### config.mk
export PLATFORM = asap7
export DESIGN_NAME = issue_rat_freelist_checkpoint_bank_mp
export DESIGN_NICKNAME = d
export VERILOG_FILES = /design/src/rtl/issue_rat_freelist_checkpoint_bank_mp.sv
export SDC_FILE = /design/constraint.sdc
export NUM_CORES = 1
export LEC_CHECK = 0
export ABC_AREA = 1
export BUFFER_PORTS_ARGS = -buffer_cell BUFx4_ASAP7_75t_R
export CAP_MARGIN = 15
export CORE_ASPECT_RATIO = 1.75
export CORE_MARGIN = 0.75
export CORE_UTILIZATION = 45
export CORNER = BC
export CTS_CLUSTER_DIAMETER = 25
export DETAILED_ROUTE_END_ITERATION = 7
export GPL_TIMING_DRIVEN = 0
export PLACE_DENSITY = 0.67
export SETUP_SLACK_MARGIN = 50.0
export SLEW_MARGIN = 20
export SYNTH_ARGS = -nofsm -noshare
export SYNTH_HDL_FRONTEND = slang
export SYNTH_SLANG_ARGS = --single-unit
### constraint.sdc
# times in ps, capacitances in fF
create_clock -name clk -period 610 [get_ports clk]
set_input_delay 91.5 -clock clk [delete_from_list [all_inputs] [get_ports clk]]
set_output_delay 91.5 -clock clk [all_outputs]
set_load 10 [all_outputs]
### src/rtl/issue_rat_freelist_checkpoint_bank_mp.sv
// Free-list checkpoint bank for one issue-stage RAT checkpoint slot.
// PRFs released while the checkpoint (tagged by its FGR) is open are
// captured in a small FIFO. On commit they are drained back to the free
// list. On abandon they are discarded.
//
// Ports:
//   clk, reset                 clock, asynchronous active-low reset
//   alloc_i_en/alloc_i_fgr     open the bank for a new checkpoint (FREE only)
//   push_i_wen/push_i_prf      WRITE_PORTS push lanes, packed in ascending lane order
//   seal_i_en                  close the checkpoint to further pushes (OPEN only)
//   commit_i_en/commit_i_fgr   commit request, FGR-matched (SEALED only)
//   abandon_i_en/abandon_i_fgr flush request, FGR-matched (any non-FREE state)
//   pop_i_ren                  pop head entry (DRAIN only)
//   tag_o_*                    state decodes, sticky abandoned flag
//   fgr_o                      FGR held by the bank
//   fifo_o_*                   head entry, occupancy, full/empty, sticky overflow
module issue_rat_freelist_checkpoint_bank_mp #(
    parameter int unsigned PRF_WIDTH       = 6,
    parameter int unsigned FGR_WIDTH       = 3,
    parameter int unsigned BANK_DEPTH_LOG2 = 2,
    parameter int unsigned WRITE_PORTS     = 2
) (
    input  logic                             clk,
    input  logic                             reset,
    input  logic                             alloc_i_en,
    input  logic [FGR_WIDTH-1:0]             alloc_i_fgr,
    input  logic [WRITE_PORTS-1:0]           push_i_wen,
    input  logic [WRITE_PORTS*PRF_WIDTH-1:0] push_i_prf,
    input  logic                             seal_i_en,
    input  logic                             commit_i_en,
    input  logic [FGR_WIDTH-1:0]             commit_i_fgr,
    input  logic                             abandon_i_en,
    input  logic [FGR_WIDTH-1:0]             abandon_i_fgr,
    input  logic                             pop_i_ren,
    output logic                             tag_o_valid,
    output logic                             tag_o_open,
    output logic                             tag_o_sealed,
    output logic                             tag_o_drain,
    output logic                             tag_o_abandoned,
    output logic [FGR_WIDTH-1:0]             fgr_o,
    output logic [PRF_WIDTH-1:0]             fifo_o_prf,
    output logic [BANK_DEPTH_LOG2:0]         fifo_o_count,
    output logic                             fifo_o_full,
    output logic                             fifo_o_empty,
    output logic                             fifo_o_overflow
);

    localparam int unsigned DEPTH = 1 << BANK_DEPTH_LOG2;
    localparam int unsigned CW    = BANK_DEPTH_LOG2 + 1;
    localparam int unsigned IW    = BANK_DEPTH_LOG2;
    localparam logic [CW-1:0] DEPTH_C = CW'(DEPTH);

    typedef enum logic [1:0] {StFree, StOpen, StSealed, StDrain} state_e;

    state_e               r_state, w_state_d;
    logic [FGR_WIDTH-1:0] r_fgr, w_fgr_d;
    logic                 r_abandoned, w_abandoned_d;
    logic                 r_overflow, w_overflow_d;
    logic [CW-1:0]        r_wptr, w_wptr_d;
    logic [CW-1:0]        r_rptr, w_rptr_d;
    logic [PRF_WIDTH-1:0] r_ram [DEPTH];

    logic [CW-1:0]          w_count;
    logic [CW-1:0]          w_space;
    logic                   w_abandon_hit;
    logic                   w_commit_hit;
    logic                   w_push_ok;
    logic [WRITE_PORTS-1:0] w_wr_en;
    logic [IW-1:0]          w_wr_idx [WRITE_PORTS];
    logic [CW-1:0]          w_n_acc;
    logic                   w_push_drop;

    // Pointers carry one extra wrap bit so full and empty are distinguishable.
    assign w_count       = r_wptr - r_rptr;
    assign w_space       = DEPTH_C - w_count;
    assign w_abandon_hit = abandon_i_en && (r_state != StFree) && (abandon_i_fgr == r_fgr);
    assign w_commit_hit  = commit_i_en && (r_state == StSealed) && (commit_i_fgr == r_fgr);
    assign w_push_ok     = (r_state == StOpen) && !w_abandon_hit;

    // Pack active lanes into consecutive slots; lanes past the free space are dropped.
    always_comb begin
        logic [CW-1:0] n;
        n           = '0;
        w_wr_en     = '0;
        w_push_drop = 1'b0;
        for (int k = 0; k < WRITE_PORTS; k++) begin
            w_wr_idx[k] = r_wptr[IW-1:0] + n[IW-1:0];
            if (w_push_ok && push_i_wen[k]) begin
                if (n < w_space) begin
                    w_wr_en[k] = 1'b1;
                    n          = n + CW'(1);
                end else begin
                    w_push_drop = 1'b1;
                end
            end
        end
        w_n_acc = n;
    end

    always_comb begin
        w_state_d     = r_state;
        w_fgr_d       = r_fgr;
        w_abandoned_d = r_abandoned;
        w_overflow_d  = r_overflow;
        w_wptr_d      = r_wptr;
        w_rptr_d      = r_rptr;
        if (w_abandon_hit) begin
            w_state_d     = StFree;
            w_wptr_d      = '0;
            w_rptr_d      = '0;
            w_abandoned_d = 1'b1;
        end else begin
            unique case (r_state)
                StFree: begin
                    if (alloc_i_en) begin
                        w_state_d     = StOpen;
                        w_fgr_d       = alloc_i_fgr;
                        w_wptr_d      = '0;
                        w_rptr_d      = '0;
                        w_abandoned_d = 1'b0;
                        w_overflow_d  = 1'b0;
                    end
                end
                StOpen: begin
                    w_wptr_d = r_wptr + w_n_acc;
                    if (w_push_drop) w_overflow_d = 1'b1;
                    if (seal_i_en) w_state_d = StSealed;
                end
                StSealed: begin
                    if (w_commit_hit) w_state_d = (w_count == '0) ? StFree : StDrain;
                end
                StDrain: begin
                    if (pop_i_ren && (w_count != '0)) begin
                        w_rptr_d = r_rptr + CW'(1);
                        if (w_count == CW'(1)) w_state_d = StFree;
                    end
                end
            endcase
        end
    end

    always_ff @(posedge clk or negedge reset) begin
        if (!reset) begin
            r_state     <= StFree;
            r_fgr       <= '0;
            r_abandoned <= 1'b0;
            r_overflow  <= 1'b0;
            r_wptr      <= '0;
            r_rptr      <= '0;
        end else begin
            r_state     <= w_state_d;
            r_fgr       <= w_fgr_d;
            r_abandoned <= w_abandoned_d;
            r_overflow  <= w_overflow_d;
            r_wptr      <= w_wptr_d;
            r_rptr      <= w_rptr_d;
        end
    end

    // Storage is deliberately not reset; the pointers define what is valid.
    always_ff @(posedge clk) begin
        for (int k = 0; k < WRITE_PORTS; k++) begin
            if (w_wr_en[k]) r_ram[w_wr_idx[k]] <= push_i_prf[k*PRF_WIDTH +: PRF_WIDTH];
        end
    end

    assign tag_o_valid     = (r_state != StFree);
    assign tag_o_open      = (r_state == StOpen);
    assign tag_o_sealed    = (r_state == StSealed);
    assign tag_o_drain     = (r_state == StDrain);
    assign tag_o_abandoned = r_abandoned;
    assign fgr_o           = r_fgr;
    assign fifo_o_count    = w_count;
    assign fifo_o_full     = (w_count == DEPTH_C);
    assign fifo_o_empty    = (w_count == '0);
    assign fifo_o_overflow = r_overflow;
    assign fifo_o_prf      = (w_count == '0) ? '0 : r_ram[r_rptr[IW-1:0]];

endmodule

### asap7_excerpts/config.mk
# Some lines of asap7/config.mk
# A value set with ?= is a default, which the design's own settings replace.
export DONT_USE_CELLS          = *x1p*_ASAP7* *xp*_ASAP7*
export DONT_USE_CELLS          += SDF* ICG*
export PLACE_DENSITY ?= 0.60
export MIN_ROUTING_LAYER       ?= M2
export MIN_CLK_ROUTING_LAYER   ?= M4
export MAX_ROUTING_LAYER       ?= M7
### asap7_excerpts/tech.lef
# Some lines of asap7/lef/asap7_tech_1x_201209.lef
LAYER M1
  TYPE ROUTING ;
  DIRECTION VERTICAL ;
  PITCH 0.036 ;
  WIDTH 0.018 ;
END M1
LAYER M2
  TYPE ROUTING ;
  DIRECTION HORIZONTAL ;
  WIDTH 0.018 ;
  PITCH 0.045 0.036 ;
END M2
LAYER M3
  TYPE ROUTING ;
  DIRECTION VERTICAL ;
  PITCH 0.036 ;
  WIDTH 0.018 ;
END M3
LAYER M4
  TYPE ROUTING ;
  DIRECTION HORIZONTAL ;
  PITCH 0.048 ;
  WIDTH 0.024 ;
END M4
LAYER M5
  TYPE ROUTING ;
  DIRECTION VERTICAL ;
  PITCH 0.048 ;
  WIDTH 0.024 ;
END M5
LAYER M6
  TYPE ROUTING ;
  DIRECTION HORIZONTAL ;
  PITCH 0.064 ;
  WIDTH 0.032 ;
END M6
LAYER M7
  TYPE ROUTING ;
  DIRECTION VERTICAL ;
  PITCH 0.064 ;
  WIDTH 0.032 ;
  TYPE ROUTING ;
  DIRECTION VERTICAL ;
END M7
# Some lines of asap7/lef/asap7sc7p5t_28_R_1x_220121a.lef
SITE asap7sc7p5t
  CLASS CORE ;
  SIZE 0.054 BY 0.270 ;
END asap7sc7p5t
### asap7_excerpts/setRC.tcl
# Some lines of asap7/setRC.tcl
# Resistance in kohm and capacitance in fF, per um of wire. Final timing uses extracted values instead.
set_layer_rc -layer M2 -resistance 4.62311E-02 -capacitance 1.84542E-01
set_layer_rc -layer M3 -resistance 3.63251E-02 -capacitance 1.53955E-01
set_layer_rc -layer M4 -resistance 2.03083E-02 -capacitance 1.89434E-01
set_layer_rc -layer M5 -resistance 1.93005E-02 -capacitance 1.71593E-01
set_layer_rc -layer M6 -resistance 1.18619E-02 -capacitance 1.76146E-01
set_layer_rc -layer M7 -resistance 1.25311E-02 -capacitance 1.47030E-01
set_wire_rc -signal -resistance 3.23151E-02 -capacitance 1.73323E-01
set_wire_rc -clock -resistance 5.13971E-02 -capacitance 1.44549E-01
### asap7_excerpts/cells.lib
/* Parts of the Liberty data used for synthesis and timing (excerpt, values as in the source).
   Cells: for some kinds of gate, the type with the most instances after synthesis of run 1. It also
   covers part of the worst setup path after layout of run 1. Delay tables are given for some arcs
   of that path. The other tables are samples, cut to their first index points. All files have the
   units and conditions of the first. Everything else is left out. */
/* asap7/lib/NLDM/asap7sc7p5t_INVBUF_RVT_FF_nldm_220122.lib.gz */
library (asap7sc7p5t_INVBUF_RVT_FF_nldm_211120) {
  delay_model : table_lookup;
  capacitive_load_unit (1,ff);
  leakage_power_unit : "1pW";
  time_unit : "1ps";
  voltage_unit : "1V";
  nom_temperature : 0;
  nom_voltage : 0.77;
  operating_conditions (PVT_0P77V_0C) {
    process : 1;
    temperature : 0;
    voltage : 0.77;
  }
  lu_table_template (delay_template_7x7_x1) {
    variable_1 : input_net_transition;
    variable_2 : total_output_net_capacitance;
  }
  cell (BUFx2_ASAP7_75t_R) {
    area : 0.0729;
    pin (Y) {
      direction : output;
      function : "A";
      timing () {
        related_pin : "A";
        timing_sense : positive_unate;
        timing_type : combinational;
        cell_fall (delay_template_7x7_x1) {
          index_1 ("5, 10, 20, 40, 80, 160, 320");
          index_2 ("1.44, 2.88, 5.76, 11.52, 23.04, 46.08, 92.16");
          values ( \
            "13.3951, 15.6055, 19.421, 26.363, 39.8217, 66.6058, 120.096", \
            "15.033, 17.2451, 21.0313, 27.9712, 41.4448, 68.2199, 121.71", \
            "18.1586, 20.3794, 24.1683, 31.066, 44.5322, 71.325, 124.821", \
            "22.9131, 25.2633, 29.1814, 36.1697, 49.6531, 76.4239, 129.922", \
            "29.5341, 32.0679, 36.0939, 43.2757, 56.7233, 83.4518, 136.725", \
            "38.7051, 41.5085, 45.8997, 53.2235, 66.7106, 93.3994, 146.873", \
            "51.8613, 55.0698, 59.9474, 67.7138, 81.4166, 108.192, 161.789" \
          );
        }
      }
    }
    pin (A) {
      direction : input;
      capacitance : 0.577042;
      rise_capacitance : 0.577042;
      fall_capacitance : 0.576706;
    }
  }
  cell (INVx1_ASAP7_75t_R) {
    area : 0.04374;
    leakage_power () {
      value : 32.6162;
    }
    pin (Y) {
      direction : output;
      function : "!A";
      timing () {
        related_pin : "A";
        timing_sense : negative_unate;
        timing_type : combinational;
        cell_fall (delay_template_7x7_x1) {
          index_1 ("5, 10, 20, 40, 80, 160, 320");
          index_2 ("0.72, 1.44, 2.88, 5.76, 11.52, 23.04, 46.08");
          values ( \
            "4.69356, 6.37879, 9.72935, 16.3992, 29.7051, 56.2699, 109.458", \
            "5.91043, 7.93671, 11.3697, 17.9746, 31.2557, 57.8164, 110.967", \
            "7.4414, 10.1602, 14.3589, 21.2492, 34.4354, 61.0358, 114.182", \
            "9.35102, 13.0167, 18.6943, 27.2499, 40.9069, 67.4718, 120.526", \
            "11.6061, 16.525, 24.021, 35.6269, 53.035, 80.1167, 133.667", \
            "14.0438, 20.6049, 30.6629, 45.8437, 69.4384, 104.651, 159.314", \
            "15.9662, 24.7547, 38.2493, 58.9832, 90.5531, 137.12, 207.424" \
          );
        }
      }
    }
    pin (A) {
      direction : input;
      capacitance : 0.683716;
      rise_capacitance : 0.683678;
      fall_capacitance : 0.683716;
    }
  }
}
/* asap7/lib/NLDM/asap7sc7p5t_SIMPLE_RVT_FF_nldm_211120.lib.gz */
library (asap7sc7p5t_SIMPLE_RVT_FF_nldm_250407) {
  power_lut_template (power_template_7x7) {
    variable_1 : input_transition_time;
    variable_2 : total_output_net_capacitance;
  }
  cell (NAND2x1_ASAP7_75t_R) {
    area : 0.08748;
    cell_leakage_power : 73.0228;
    leakage_power () {
      value : 73.0228;
    }
    pin (Y) {
      direction : output;
      function : "(!A) + (!B)";
      internal_power () {
        related_pin : "B";
        rise_power (power_template_7x7) {
          index_1 ("5, 10");
          index_2 ("0.72, 1.44");
          values ( \
            "0.258992, 0.283162", \
            "0.236216, 0.257186" \
          );
        }
      }
    }
    pin (A) {
      direction : input;
      capacitance : 1.07898;
      rise_capacitance : 1.07898;
      fall_capacitance : 1.04531;
    }
    pin (B) {
      direction : input;
      capacitance : 1.08055;
      rise_capacitance : 1.07894;
      fall_capacitance : 1.08055;
    }
  }
  cell (NOR2x1_ASAP7_75t_R) {
    area : 0.08748;
    cell_leakage_power : 45.8729;
    leakage_power () {
      value : 45.8729;
    }
    pin (Y) {
      direction : output;
      function : "(!A * !B)";
    }
    pin (A) {
      direction : input;
      capacitance : 1.08944;
      rise_capacitance : 1.05275;
      fall_capacitance : 1.08944;
    }
    pin (B) {
      direction : input;
      capacitance : 1.10419;
      rise_capacitance : 1.10419;
      fall_capacitance : 1.10223;
    }
  }
}
/* asap7/lib/NLDM/asap7sc7p5t_SEQ_RVT_FF_nldm_220123.lib */
library (asap7sc7p5t_SEQ_RVT_FF_nldm_220123) {
  power_lut_template (passive_power_template_7x1) {
    variable_1 : input_transition_time;
  }
  cell (DFFHQNx1_ASAP7_75t_R) {
    area : 0.2916;
    leakage_power () {
      value : 150.698;
    }
    pin (QN) {
      direction : output;
      function : "IQN";
    }
    pin (CLK) {
      direction : input;
      capacitance : 0.52201;
      rise_capacitance : 0.517449;
      fall_capacitance : 0.52201;
      internal_power () {
        when : "(!D * !QN)";
        fall_power (passive_power_template_7x1) {
          index_1 ("5, 10");
          values ( \
            "0.729938, 0.724046" \
          );
        }
      }
    }
    pin (D) {
      direction : input;
      capacitance : 0.62135;
      rise_capacitance : 0.62135;
      fall_capacitance : 0.619256;
    }
    ff (IQN,IQNN) {
      clocked_on : "CLK";
      next_state : "!D";
    }
  }
}
### Word-level counts from Yosys, hierarchy flattened

Memory sizes are Yosys's and may differ from the RTL's.
Index checks and enable logic that the tools add are counted.

| storage, ports and cells | value |
|---|---|
| output and inout bits | 20 |
| memories kept | 1 |
| logic and storage cells | 90 |
| memory bits (writable) | 24 |
| register bits after elaboration | 13 |
| bits of input ports | 30 |

| cells by class | value |
|---|---|
| mux-type cells | 36 |
| bitwise operators | 1 |
| eq/ne operators | 14 |
| $add $sub $neg | 6 |
| reduce and logical (&&, ||, !) cells | 24 |
| order comparisons | 2 |

Memory list:

| memory | depth | width | rd ports | clocked after Yosys merged registers in | wr ports | RTL line | source |
|---|---|---|---|---|---|---|---|
| r_ram | 4 | 6 | 1 | 0 | 2 | 61 | `logic [PRF_WIDTH-1:0] r_ram [DEPTH];` |

Operator list:

| kind | number |
|---|---|
| $mux W1 | 18 |
| $mux W3 | 6 |
| $mux W2 | 7 |
| $pmux W3 S2 | 2 |
| $ne A3 B1 Y1 const B | 3 |
| $reduce_bool A3 Y1 | 3 |
| $logic_and A1 B1 Y1 | 8 |
| $pmux W2 S4 | 1 |
| $reduce_bool A2 Y1 | 4 |
| $add A3 B1 Y3 const B | 2 |
| $eq A3 B3 Y1 | 2 |
| $mux W6 | 1 |
| $reduce_and A3 Y1 | 2 |
| $reduce_and A5 Y1 | 1 |
| $eq A2 B2 Y1 const B | 2 |
| $reduce_and A2 Y1 | 2 |
| $reduce_and A4 Y1 | 1 |
| $add A3 B3 Y3 | 1 |
| $eq A3 B1 Y1 const B | 1 |
| $eq A3 B3 Y1 const B | 1 |
| $logic_not A3 Y1 | 1 |
| $lt A1 B3 Y1 const A | 1 |
| $lt A3 B3 Y1 | 1 |
| $ne A3 B2 Y1 const B | 1 |
| 11 further kinds | 11 |

### Longest topological paths before layout

Gate-level depths: netlist of run 1.

| logic depth | value |
|---|---|
| depth in word-level cells | 13 |
| gate-level depth with buffers | 15 |
| depth with buffers taken out | 14 |

### Least setup slack after synthesis of run 1

OpenSTA, ideal clock, no wires.

| path | value |
|---|---|
| kind | reg-to-output |
| start | register r_wptr[1] |
| end | output fifo_o_prf[0] |
| required time | 518.5 ps |
| arrival | 318.6 ps |
| slack | 199.9 ps |
| buffers on the path | 2 |
| cell stages (with the launch flop) | 10 |
| path through | DFFASRHQNx1 BUFx6f INVx1 BUFx2 FAx1 XOR2x2 XOR2x2 NOR2x1 INVx1 OA21x2 |

| on the way | value |
|---|---|
| longest elaborated chain between the ends | 3 |

Ends and longest elaborated chain:

| item | RTL line | source |
|---|---|---|
| start, declared | 59 | `logic [CW-1:0] r_wptr, w_wptr_d;` |
| start signal, assigned | 155 | `r_wptr <= w_wptr_d;` |
| $sub A3 B3 Y3 | 74 | `assign w_count = r_wptr - r_rptr;` |
| net fifo_o_count[2] | 42 | `output logic [BANK_DEPTH_LOG2:0] fifo_o_count,` |
| $logic_not A3 Y1 | n/a |  |
| net fifo_o_empty | 44 | `output logic fifo_o_empty,` |
| $mux W6 | 177 | `assign fifo_o_prf = (w_count == '0) ? '0 : r_ram[r_rptr[IW-1:0]];` |
| end, declared | 41 | `output logic [PRF_WIDTH-1:0] fifo_o_prf,` |

The timed path passes the listed nets, and every way through them passes these cells.

### Worst setup path in the final report of run 1

| path | value |
|---|---|
| start | register r_wptr[1] |
| end | output fifo_o_prf[1] |

| on the way | value |
|---|---|
| longest elaborated chain between the ends | 3 |

Ends and longest elaborated chain:

| item | RTL line |
|---|---|
| $sub A3 B3 Y3 | 74 |
| $logic_not A3 Y1 | 177 |
| $mux W6 | 177 |

No other way between the ends.

### The excerpt's cells in the synthesized netlist of run 1

Instances and area:

| library cell | number | total area (um2) |
|---|---|---|
| NAND2x1 | 54 | 4.724 |
| INVx1 | 52 | 2.274 |
| NOR2x1 | 27 | 2.362 |
| DFFHQNx1 | 24 | 6.998 |
| BUFx2 | 7 | 0.510 |
| types not in the excerpt (28) | 177 | 25.019 |
| total | 341 | 41.888 |

### Worst setup path after layout of run 1, arc by arc

Extracted parasitics: loads include the wires, and delays are computed at the effective capacitance, not at the whole load.

| start of the path | value |
|---|---|
| kind | reg-to-output |
| launch clock arrival | 42.5 ps |

Arcs:

| library cell | timing arc | transitions | input wire delay (ps) | input slew (ps) | fanout | load capacitance (fF) | arc delay (ps) | output arrival (ps) |
|---|---|---|---|---|---|---|---|---|
| DFFASRHQNx1 | CLK to QN | rise to rise | 0.0 | 19.1 | 1 | 1.44 | 44.4 | 86.9 |
| BUFx6f | A to Y | rise to rise | 0.1 | 18.3 | 10 | 13.09 | 18.5 | 105.5 |
| INVx1 | A to Y | rise to fall | 3.9 | 21.6 | 3 | 2.41 | 13.2 | 122.6 |
| BUFx2 | A to Y | fall to fall | 0.2 | 17.1 | 10 | 13.74 | 31.0 | 153.8 |
| FAx1 | A to CON | fall to rise | 0.7 | 40.6 | 2 | 2.53 | 32.1 | 186.6 |
| XOR2x2 | B to Y | rise to rise | 0.3 | 46.9 | 4 | 5.06 | 39.7 | 226.5 |
| XOR2x2 | A to Y | rise to rise | 0.4 | 20.7 | 4 | 3.80 | 31.6 | 258.6 |
| NOR2x1 | B to Y | rise to fall | 0.2 | 16.6 | 3 | 2.17 | 12.6 | 271.4 |
| INVx1 | A to Y | fall to rise | 0.1 | 18.2 | 7 | 6.14 | 23.6 | 295.1 |
| OA21x2 | B to Y | rise to rise | 0.7 | 40.6 | 1 | 1.01 | 21.0 | 316.8 |
| BUFx4 | A to Y | rise to rise | 0.1 | 7.9 | 1 | 10.08 | 24.5 | 341.4 |

| end of the path | value |
|---|---|
| arrival | 342.2 ps |
| required time | 518.5 ps |
| slack | 176.3 ps |

==> results of run 1 <==
cells in the final DEF (no fill, tap or decap), types with 2 or more instances in the layout:
master,instances
AOI22x1,14
BUFx6f,3
DFFASRHQNx1,13
AOI21x1,19
TIEHIx1,13
NOR2x1,27
INVx1,52
AND2x2,11
NOR3x1,2
AO22x1,6
XOR2x1,2
NOR2x2,9
BUFx2,7
AO21x1,10
OAI21x1,20
BUFx4,53
XOR2x2,15
NAND2x2,6
DFFHQNx1,24
INVx6,2
OA21x2,23
XNOR2x2,5
INVx2,2
NAND2x1,54
AND3x1,6
final timing paths:
path / startpoint / end / slack [ps] / cells past startpoint
setup / recovery: r_wptr[1] / fifo_o_prf[1] / 176 / 10
hold / removal: fifo_o_overflow / fifo_o_overflow / 40 / 1
setup reg to reg: r_wptr[1] / r_wptr[2] / 230 / 13
hold reg to reg: fifo_o_overflow / fifo_o_overflow / 40 / 1
max in group asynchronous: reset / r_wptr[0] / 549 / 1
min in group asynchronous: reset / r_state[0] / 48 / 1
metal layers:
metal | share of wire | up-vias
M1 | - | 1204
M2 | 0.32 | 1601
M3 | 0.61 | 95
M4 | 0.046 | 21
M5 | 0.023 | 0
M6 | 0 | 0
M7 | 0 | -
worst max-delay path, delay by kind of cell, from the launching register on:
family                   cells  cell delay (ps)
flip-flops                   1               44
XOR/XNOR                     2               71
AND/OR/NAND/NOR              1               13
buffers and inverters        5              111
adder cells (fa/ha/maj)      1               32
AO/OA/AOI/OAI                1               21
cells by family after synthesis:
kind of cell,Yosys count,synth area share
flops,37,0.2847
fa+ha+maj,1,0.004873
compound gates,95,0.2649
buf+inv,66,0.08423
other cells,1,0.001044
simple gates,119,0.2753
xor+xnor,22,0.08493
stage by stage:
step / area [µm²] / cells / utilization / hold slack, ps / total power, mW
6_report: 51.23 / 503 / 0.5580 / 39.60 / 1.051
5_1_grt: 51.23 / 503 / 0.5580 / 40.82 / 1.086
3_3_place_gp: 50.05 / 495 / 0.5451 / 39.48 / 0.9718
4_1_cts: 51.23 / 503 / 0.5580 / 39.96 / 1.057
2_1_floorplan: 42.41 / 353 / - / 38.19 / 0.8435
3_5_place_dp: 50.05 / 495 / 0.5451 / 39.97 / 0.9742
final cells by class:
type                    count  area share
clock inverters             2    0.004553
tie cells                  13     0.01110
flip-flops and latches     37      0.2328
multi-input cells         237      0.5151
clock buffers               6     0.01850
well taps                  94     0.05350
repair buffers             48     0.09562
plain buffers              11     0.02077
inverters                  55     0.04809
power by group through the flow:
stage               Sequential, mW  Clock, mW  Combinational, mW
floorplan                    0.192          0              0.652
global placement             0.194          0              0.778
global route                 0.192     0.0866              0.807
CTS                          0.190     0.0840              0.782
detailed placement           0.194          0              0.780
finish                       0.190     0.0832              0.778
flip-flops by register name, indices dropped and copies added, names as in the netlist:
name	count
r_state	2
tag_o_abandoned	1
r_wptr	3
r_ram	24
fgr_o	3
fifo_o_overflow	1
r_rptr	3
==> insert_results.sql, run 1 <==
INSERT INTO impl_metrics (metric_group, metric, value, unit) VALUES
('run_status', 'status', 'finished, final reports clean', ''),
('grt', 'gr-usage-m3', '0.2168', ''),
('grt', 'most_congested_layer_reported_by_global_routing', 'M3', ''),
('logic_synthesis', 'asyncSetResetFlopFracSynth', '0.3514', ''),
('critical_path', 'worstSetupStartpointType', 'flip-flop', ''),
('die', 'initial_core_util', '0.4562', ''),
('finish', 'insertedDiodeCount', '0', ''),
('finish', 'layout-drive-gt1-share', '0.3423', ''),
('sta', 'final_max_slew_viol_count', '0', ''),
('routing', 'average_via_count_per_standard_cell', '5.807', ''),
('critical_path', 'max_stage_delay', '44', 'ps'),
('cts', 'cts_setup_buffers', '0', ''),
('power_and_ir_drop', 'cell_area_power_density', '20510', 'nW/µm²'),
('sta', 'rsz0062_at_grt', 'no', ''),
('routing', 'drtAntennaViolNets', '0', ''),
('die', 'die_height', '14.26', 'µm'),
('cts', 'worst_skew_pair.late_latency', '43', 'ps'),
('routing', 'routed-wl-m4', '39', 'µm'),
('logic_synthesis', 'synthFlopType', 'DFFHQNx1', ''),
('logic_synthesis', 'synth.cell_area', '41.89', 'µm²'),
('place', 'dpl_worst_slack', '224.4', 'ps'),
('logic_synthesis', 'count_of_state_elements_after_synthesis', '37', ''),
('power_and_ir_drop', 'share_of_total_power_consumed_by_net_switching', '0.5128', ''),
('cts', 'post_cts_resized', '0', ''),
('logic_synthesis', 'synth.top_cell.area_share', '0.1671', ''),
('logic_synthesis', 'ys_top_cells_by_count', 'NAND2x1, INVx1, NOR2x1', ''),
('place', 'io_buffer_count', '48', ''),
('power_and_ir_drop', 'total_leakage_power', '31.32', 'nW'),
('critical_path', 'worst_setup_path_end_kind', 'output port', ''),
('sta', 'timing.clock.skew', '2.090', 'ps'),
('critical_path', 'worst_ep_required_time', '519', 'ps'),
('place', 'post-dp-hpwl', '707.8', 'µm'),
('critical_path', 'worstSetupPathType', 'flip-flop to output port', ''),
('logic_synthesis', 'post_synth.cell_area_avg', '0.1228', 'µm²'),
('sta', 'timing.final.crit_share', '0.7110', ''),
('power_and_ir_drop', 'combinationalPowerShare', '0.740', ''),
('routing', 'm2_wirelength', '266', 'µm'),
('grt', 'pin_count_of_the_biggest_net_entering_global_routing', '15', ''),
('sta', 'fin_tns_setup', '0', 'ps'),
('die', 'core_area', '91.82', 'µm²'),
('cts', 'clock_tree_from_tritoncts', 'done', ''),
('cts', 'htreeDepth', '2', ''),
('power_and_ir_drop', 'peakVddDrop', '3529', 'µV'),
('grt', 'via_count_of_the_first_global_routing_pass', '2896', ''),
('die', 'fp-row-count', '47', ''),
('grt', 'groute.layer.m2.usage', '0.1468', ''),
('logic_synthesis', 'most_common_cell_in_the_synthesized_netlist', 'NAND2x1', ''),
('sta', 'setup_viol_count_final', '0', ''),
('sta', 'fmax', '2.306', 'GHz'),
('grt', 'grt_pass1_wl', '1343', 'µm'),
('routing', 'wl_per_cell', '1.676', 'µm'),
('routing', 'postRouteWirelength', '843', 'µm'),
('grt', 'use_m4', '0.02010', ''),
('critical_path', 'timing.critical_path.arrival', '342', 'ps'),
('critical_path', 'timing.critical_path.cells', 'BUFx6f > INVx1 > BUFx2 > FAx1 > XOR2x2 > XOR2x2 > NOR2x1 > INVx1 > OA21x2 > BUFx4', ''),
('routing', 'detail_route.drc_violations', '0', ''),
('die', 'overall_die_area', '125.4', 'µm²'),
('cts', 'clk_path_buf_depth', '2', ''),
('cts', 'post_cts_clock_slew_at_the_launch_and_capture_registers_of_the_worst_setup_and_hold_paths', '19', 'ps'),
('sta', 'slew_headroom', '0.7708', ''),
('grt', 'track_usage', '0.08626', ''),
('logic_synthesis', 'netlist.top_cell.by_area', 'DFFHQNx1', ''),
('sta', 'setup_slack', '176.3', 'ps'),
('power_and_ir_drop', 'power_dissipated_by_switching_net_loads', '538.7', 'µW'),
('finish', 'register_area', '11.93', 'µm²'),
('routing', 'route.vias.total', '2921', ''),
('logic_synthesis', 'netlist_top_cells_area', 'DFFHQNx1, DFFASRHQNx1, NAND2x1, XOR2x2, NOR2x1', ''),
('cts', 'cts_hold_buffers', '0', ''),
('routing', 'drt_pass1_iterations', '4', ''),
('min_path', 'worstHoldPathType', 'flip-flop to flip-flop', ''),
('die', 'io-pin-count', '50', '');
(Power assumes the default switching activity.)
==> run 2, diff against run 1 <==
ABC_AREA = 0   (was 1)
PLACE_DENSITY = 0.68   (was 0.67)
clock period = 400 ps   (was 610 ps; I/O delays follow)
==> insert_results.sql, run 2 <==
INSERT INTO impl_metrics (metric_group, metric, value, unit) VALUES
('run_status', 'status', 'finished, final reports clean', ''),
('sta', 'layout_min_cycle_time', '337.1', 'ps'),
('min_path', 'worstHoldPathType', 'input pin to asynchronous set/reset pin', ''),
('sta', 'timing.clock.skew', '2.652', 'ps'),
('place', 'post_dp_cell_area', '43.58', 'µm²'),
('grt', 'pin_count_of_the_biggest_net_entering_global_routing', '14', ''),
('logic_synthesis', 'cell_variety_after_synth', '34', ''),
('routing', 'm2_wirelength', '258', 'µm'),
('sta', 'timing.final.crit_share', '0.8426', ''),
('power_and_ir_drop', 'share_of_total_power_consumed_by_net_switching', '0.4664', ''),
('routing', 'drt_pass1_iterations', '3', ''),
('sta', 'setup_slack', '62.95', 'ps'),
('cts', 'clock_tree_from_tritoncts', 'done', ''),
('power_and_ir_drop', 'power_frac_seq', '0.224', ''),
('cts', 'clk_path_buf_depth', '2', ''),
('cts', 'clk_root_buffer_cell', 'BUFx4', ''),
('logic_synthesis', 'post_synth.cell_area_avg', '0.1252', 'µm²'),
('logic_synthesis', 'synthFlopType', 'DFFHQNx1', ''),
('critical_path', 'worst_ep_required_time', '340', 'ps'),
('power_and_ir_drop', 'total_leakage_power', '25.74', 'nW'),
('logic_synthesis', 'synth_sequential_area_ratio', '0.3355', ''),
('finish', 'layout-drive-gt1-share', '0.3831', ''),
('cts', 'cts_buffers', '5', ''),
('finish', 'mostFrequentLayoutCell', 'BUFx4', ''),
('die', 'fp-row-count', '43', ''),
('critical_path', 'crit_path_max_fanout', '10', ''),
('finish', 'stdcell_area', '44.76', 'µm²'),
('logic_synthesis', 'netlist.top_cell.by_area', 'DFFHQNx1', ''),
('power_and_ir_drop', 'power_frac_clock', '0.080', ''),
('cts', 'htreeDepth', '2', ''),
('logic_synthesis', 'synth.top_cell.area_share', '0.1969', ''),
('place', 'io_buffer_count', '49', ''),
('grt', 'via_count_of_the_first_global_routing_pass', '2708', ''),
('routing', 'wl_per_cell', '1.853', 'µm'),
('grt', 'grt_pass1_wl', '1300', 'µm'),
('power_and_ir_drop', 'peakVddDrop', '6798', 'µV'),
('place', 'post-dp-hpwl', '643.1', 'µm'),
('routing', 'drt_first_iter_violations', '46', ''),
('finish', 'number_of_flip_flops_in_the_largest_register', '24', ''),
('die', 'core_area', '77.74', 'µm²'),
('die', 'overall_die_area', '108.9', 'µm²'),
('critical_path', 'startpoint', 'r_rptr[0]', ''),
('critical_path', 'timing.rr.start', 'r_rptr[0]', ''),
('sta', 'setup_viol_count_final', '0', ''),
('finish', 'layout.filler_cells', '452', ''),
('routing', 'route.m3.wl', '489', 'µm'),
('place', 'gp_routability_congestion', '0.5324', ''),
('power_and_ir_drop', 'power_dissipated_by_switching_net_loads', '629.4', 'µW'),
('sta', 'slew_headroom', '0.7960', ''),
('cts', 'worst_skew_pair.late_latency', '43', 'ps'),
('logic_synthesis', 'post_synth_inst_count', '284', ''),
('power_and_ir_drop', 'cellInternalPower', '720.0', 'µW'),
('cts', 'post_cts_clock_slew_at_the_launch_and_capture_registers_of_the_worst_setup_and_hold_paths', '19', 'ps'),
('die', 'die_w', '8.218', 'µm'),
('logic_synthesis', 'warning_count_from_the_yosys_run', '1', ''),
('finish', 'fin_nets', '385', ''),
('finish', 'commonest_cells_after_routing_fill_and_taps_aside', 'BUFx4, INVx1, DFFHQNx1', ''),
('die', 'die_height', '13.26', 'µm'),
('sta', 'fmax', '2.967', 'GHz'),
('sta', 'final_max_slew_viol_count', '0', ''),
('routing', 'routed-wl-m4', '46', 'µm'),
('routing', 'average_via_count_per_standard_cell', '6.279', ''),
('sta', 'final_hold_viol_count', '0', ''),
('grt', 'track_usage', '0.09601', ''),
('logic_synthesis', 'ys_top_cells_by_count', 'INVx1, DFFHQNx1, AO21x1, NAND2x1, OA211x2', ''),
('critical_path', 'timing.critical_path.arrival', '277', 'ps'),
('power_and_ir_drop', 'cell_area_power_density', '30150', 'nW/µm²'),
('finish', 'utilization', '0.5758', ''),
('die', 'initial_core_util', '0.4572', ''),
('routing', 'highest_layer', 'M5', ''),
('cts', 'clock-sinks', '37', ''),
('critical_path', 'worstSetupStartpointType', 'flip-flop', ''),
('logic_synthesis', 'count_of_state_elements_after_synthesis', '37', ''),
('cts', 'cts_hold_buffers', '0', ''),
('logic_synthesis', 'netlist_top_cells_area', 'DFFHQNx1, DFFASRHQNx1, OA211x2, AO21x1, NAND2x1', ''),
('routing', 'drtAntennaViolNets', '0', ''),
('critical_path', 'worst_setup_path_end_kind', 'output port', ''),
('critical_path', 'worstSetupPathType', 'flip-flop to output port', ''),
('finish', 'area_growth', '25.92', '%'),
('routing', 'postRouteWirelength', '817', 'µm'),
('run', 'cap_violations', '0', ''),
('finish', 'insertedDiodeCount', '0', ''),
('routing', 'detail_route.drc_violations', '0', ''),
('sta', 'rsz0062_at_grt', 'no', ''),
('die', 'io-pin-count', '50', ''),
('sta', 'fin_tns_setup', '0', 'ps'),
('power_and_ir_drop', 'combinationalPowerShare', '0.697', ''),
('sta', 'worst_slew_pin_slew', '65.29', 'ps'),
('logic_synthesis', 'asyncSetResetFlopFracSynth', '0.3514', ''),
('logic_synthesis', 'most_common_cell_in_the_synthesized_netlist', 'INVx1', ''),
('logic_synthesis', 'synth.cell_area', '35.55', 'µm²'),
('place', 'dpl_worst_slack', '56.23', 'ps'),
('grt', 'grt-ovfl-total', '0', ''),
('routing', 'route.vias.total', '2769', '');
[run 2: cell types whose count changed after synthesis, sizes merged, moves of 14 or more]
cell,before,now
NAND2,60,23
NOR2,36,15
OA211,0,18
OAI21,20,3
XOR2,17,2
AOI21,19,5
AOI22,14,0
[run 2: kinds of logic (layout without fill, tap and decap cells)]
family / after synthesis / after routing / synth area share
AND/OR/NAND/NOR: 78 / 78 / 0.2010
AO/OA/AOI/OAI: 94 / 94 / 0.3011
buffers and inverters: 57 / 116 / 0.08203
adder cells (fa/ha/maj): 1 / 1 / 0.005742
XOR/XNOR: 16 / 16 / 0.07342
flip-flops: 37 / 37 / 0.3355
other: 1 / 13 / 0.001231
[run 2: power by group through the flow]
stage               Combinational, mW  Sequential [mW]  Clock [mW]
floorplan                       0.757            0.304           0
global placement                0.925            0.311           0
detailed placement              0.928            0.311           0
CTS                             0.937            0.303       0.109
global route                    0.970            0.306       0.113
finish                          0.940            0.302       0.108
[run 2: per-layer routing]
metal,up-vias,GRT usage
M2,1522,0.1663
M7,-,0
M1,1106,-
M5,0,0.03070
M4,23,0.02451
M3,118,0.2365
M6,0,0
[run 2: metrics by stage]
step	cells	power [mW]	hold slack [ps]
after floorplan	296	1.061	36.58
after global placement	431	1.236	37.73
after detailed placement	431	1.239	37.71
after CTS	440	1.350	15.74
after global routing	441	1.390	15.39
final	441	1.349	16.32
[run 2: what timing repair did]
| action | CTS | global route |
|---|---|---|
| resized for setup | 1 | 2 |
| hold endpoints to repair | 0 | 0 |
| setup endpoints to repair | 8 | 8 |
| setup buffers | 1 | 1 |
[run 2: path summary, 6_finish.rpt]
kind	endpoint	slack [ps]	cells past startpoint
setup / recovery	fifo_o_prf[2]	63	9
hold / removal	r_state[1]	16	1
min in group clk	fgr_o[2]	34	2
setup reg to reg	r_wptr[2]	91	10
hold reg to reg	r_ram[1][2]	38	1
max in group asynchronous	r_wptr[2]	369	1
[run 2: layout make-up]
type | instances | area (µm²) | share of cell area
tap | 86 | 2.508 | 0.05603
buffer | 10 | 0.8456 | 0.01889
multi-input combinational | 189 | 20.66 | 0.4616
inverter | 47 | 2.114 | 0.04723
clock buffer | 7 | 0.8602 | 0.01922
sequential | 37 | 11.93 | 0.2664
tie | 13 | 0.5686 | 0.01270
clock inverter | 1 | 0.1021 | 0.002280
timing repair buffer | 51 | 5.176 | 0.1156
[run 2: critical path: stages, from the launching register on]
cell and delay (ps):
DFFASRHQNx1 48, INVx2 18, NAND2x1 12, FAx1 19, XNOR2x2 29, XOR2x2 25, NAND2x1 14, BUFx3 22
OA21x2 18, BUFx4 24
==> run 3, diff against run 2 <==
PLACE_DENSITY = 0.7   (was 0.68)
clock period = 290 ps   (was 400 ps; I/O delays follow)
==> insert_results.sql, run 3 (same netlist as run 2, synthesis figures left out) <==
INSERT INTO impl_metrics (metric_group, metric, value, unit) VALUES
('routing', 'average_via_count_per_standard_cell', '6.179', ''),
('routing', 'm2_wirelength', '250', 'µm'),
('finish', 'area_growth', '33.92', '%'),
('place', 'dpl_worst_slack', '-46.03', 'ps'),
('cts', 'clock_tree_from_tritoncts', 'done', ''),
('cts', 'cts_hold_buffers', '0', ''),
('sta', 'setup_viol_count_final', '9', ''),
('critical_path', 'crit_path_max_fanout', '8', ''),
('min_path', 'worstHoldPathType', 'input pin to asynchronous set/reset pin', ''),
('cts', 'htreeDepth', '2', ''),
('sta', 'layout_min_cycle_time', '293.8', 'ps'),
('critical_path', 'timing.critical_path.mode_cell', 'BUFx6f', ''),
('critical_path', 'worst_setup_path_end_kind', 'output port', ''),
('routing', 'drt_first_iter_violations', '70', ''),
('critical_path', 'timing.critical_path.cells', 'INVx2 > NAND2x2 > FAx1 > XNOR2x2 > XOR2x2 > NAND2x1 > BUFx6f > OA21x2 > BUFx6f', ''),
('die', 'core_area', '77.74', 'µm²'),
('die', 'io-pin-count', '50', ''),
('cts', 'cts_buffers', '5', ''),
('routing', 'routed-wl-m4', '52', 'µm'),
('finish', 'layout-drive-gt1-share', '0.4447', ''),
('grt', 'pin_count_of_the_biggest_net_entering_global_routing', '14', ''),
('finish', 'utilization', '0.6123', ''),
('grt', 'grt_pass1_wl', '1326', 'µm'),
('critical_path', 'max_stage_delay', '47', 'ps'),
('finish', 'stdcell_area', '47.60', 'µm²'),
('routing', 'drtAntennaViolNets', '0', ''),
('place', 'gp_routability_congestion', '0.5468', ''),
('routing', 'route.m3.wl', '500', 'µm'),
('sta', 'slew_headroom', '0.8492', ''),
('critical_path', 'critical-path-top-delay-family', 'XOR/XNOR gates', ''),
('sta', 'timing.clock.skew', '2.815', 'ps'),
('critical_path', 'timing.rr.start', 'r_rptr[0]', ''),
('finish', 'commonest_cells_after_routing_fill_and_taps_aside', 'BUFx4, INVx1, DFFHQNx1', ''),
('critical_path', 'worst_ep_required_time', '247', 'ps'),
('routing', 'drt_pass1_iterations', '4', ''),
('routing', 'postRouteWirelength', '827', 'µm'),
('critical_path', 'worstSetupStartpointType', 'flip-flop', ''),
('cts', 'clk_root_buffer_cell', 'BUFx4', ''),
('finish', 'mostFrequentLayoutCell', 'BUFx4', ''),
('die', 'overall_die_area', '108.9', 'µm²'),
('die', 'fp-row-count', '43', ''),
('critical_path', 'worstSetupPathType', 'flip-flop to output port', ''),
('place', 'io_buffer_count', '49', ''),
('cts', 'clk_path_buf_depth', '2', ''),
('cts', 'clock-sinks', '37', ''),
('grt', 'grt-ovfl-total', '0', ''),
('cts', 'post_cts_clock_slew_at_the_launch_and_capture_registers_of_the_worst_setup_and_hold_paths', '16', 'ps'),
('sta', 'fmax', '3.403', 'GHz'),
('die', 'initial_core_util', '0.4572', ''),
('routing', 'wl_per_cell', '1.810', 'µm'),
('sta', 'setup_slack', '-3.826', 'ps'),
('sta', 'timing.final.crit_share', '1.013', ''),
('sta', 'final_max_slew_viol_count', '0', ''),
('finish', 'number_of_flip_flops_in_the_largest_register', '24', ''),
('run_status', 'status', 'finished with violations', ''),
('sta', 'final_hold_viol_count', '0', ''),
('place', 'post_dp_cell_area', '44.08', 'µm²'),
('run', 'cap_violations', '0', ''),
('power_and_ir_drop', 'cell_area_power_density', '44170', 'nW/µm²'),
('power_and_ir_drop', 'post-layout-total-power', '2.103', 'mW'),
('routing', 'route.vias.total', '2824', ''),
('routing', 'detail_route.drc_violations', '0', ''),
('finish', 'fin_nets', '402', ''),
('sta', 'worst_slew_pin_slew', '48.27', 'ps'),
('die', 'die_height', '13.26', 'µm'),
('run_status', 'failed_checks', 'negative setup slack', ''),
('critical_path', 'cpMaxStageDelayCell', 'DFFASRHQNx1', ''),
('finish', 'insertedDiodeCount', '0', ''),
('sta', 'worst_hold_slack', '1.190', 'ps'),
('power_and_ir_drop', 'total_leakage_power', '29.14', 'nW'),
('die', 'die_w', '8.218', 'µm'),
('sta', 'rsz0062_at_grt', 'yes', ''),
('grt', 'track_usage', '0.09818', ''),
('critical_path', 'timing.critical_path.arrival', '250', 'ps'),
('place', 'post-dp-hpwl', '640.6', 'µm'),
('cts', 'worst_skew_pair.late_latency', '42', 'ps'),
('critical_path', 'startpoint', 'r_rptr[0]', ''),
('grt', 'via_count_of_the_first_global_routing_pass', '2769', ''),
('power_and_ir_drop', 'peakVddDrop', '9863', 'µV'),
('critical_path', 'cp.buffers_inverters', '3', '');
[run 3: what timing repair did]
item	4_1_cts	5_1_grt
setup buffers	16	3
resized for setup	25	8
pin swaps	36	7
endpoints found under the setup margin	43	43
endpoints found under the hold margin	0	0
[run 3: layout make-up]
cell class / count / area [µm²]
fillers: 474 / 30.14
multi-input cells: 189 / 21.08
flip-flops and latches: 37 / 11.93
repair buffers: 68 / 7.596
well taps: 86 / 2.508
inverters: 47 / 2.289
plain buffers: 10 / 0.9623
clock buffers: 6 / 0.6269
tie cells: 13 / 0.5686
clock inverters: 1 / 0.04374
[run 3: metal layers]
| metal | vias to the layer above | part of all wire | track usage |
|---|---|---|---|
| M7 | - | 0 | 0 |
| M1 | 1141 | - | - |
| M2 | 1514 | 0.30 | 0.1607 |
| M6 | 0 | 0 | 0 |
| M4 | 24 | 0.063 | 0.02413 |
| M3 | 145 | 0.60 | 0.2504 |
| M5 | 0 | 0.027 | 0.03108 |
[run 3: power by group]
group | switching [mW] | leakage [nW] | internal, mW
combinational | 0.805 | 23.6 | 0.766
sequential | 0.0721 | 5.09 | 0.345
clock | 0.0642 | 0.484 | 0.0505
[run 3: worst paths after layout]
kind	to	slack (ps)	cells after the start
min in group clk	fgr_o[2]	19	2
setup / recovery	fifo_o_prf[3]	-4	9
hold reg to reg	r_ram[1][2]	39	1
hold / removal	fgr_o[0]	1	1
max in group asynchronous	r_rptr[0]	276	1
setup reg to reg	r_wptr[2]	-1	12
[run 3: stage by stage]
step / TNS (ps) / cells
after detailed placement: -1002 / 431
after floorplan: -337.7 / 296
after global placement: -979.1 / 431
after CTS: -37.88 / 454
final: -22.76 / 457
after global routing: -169.2 / 457
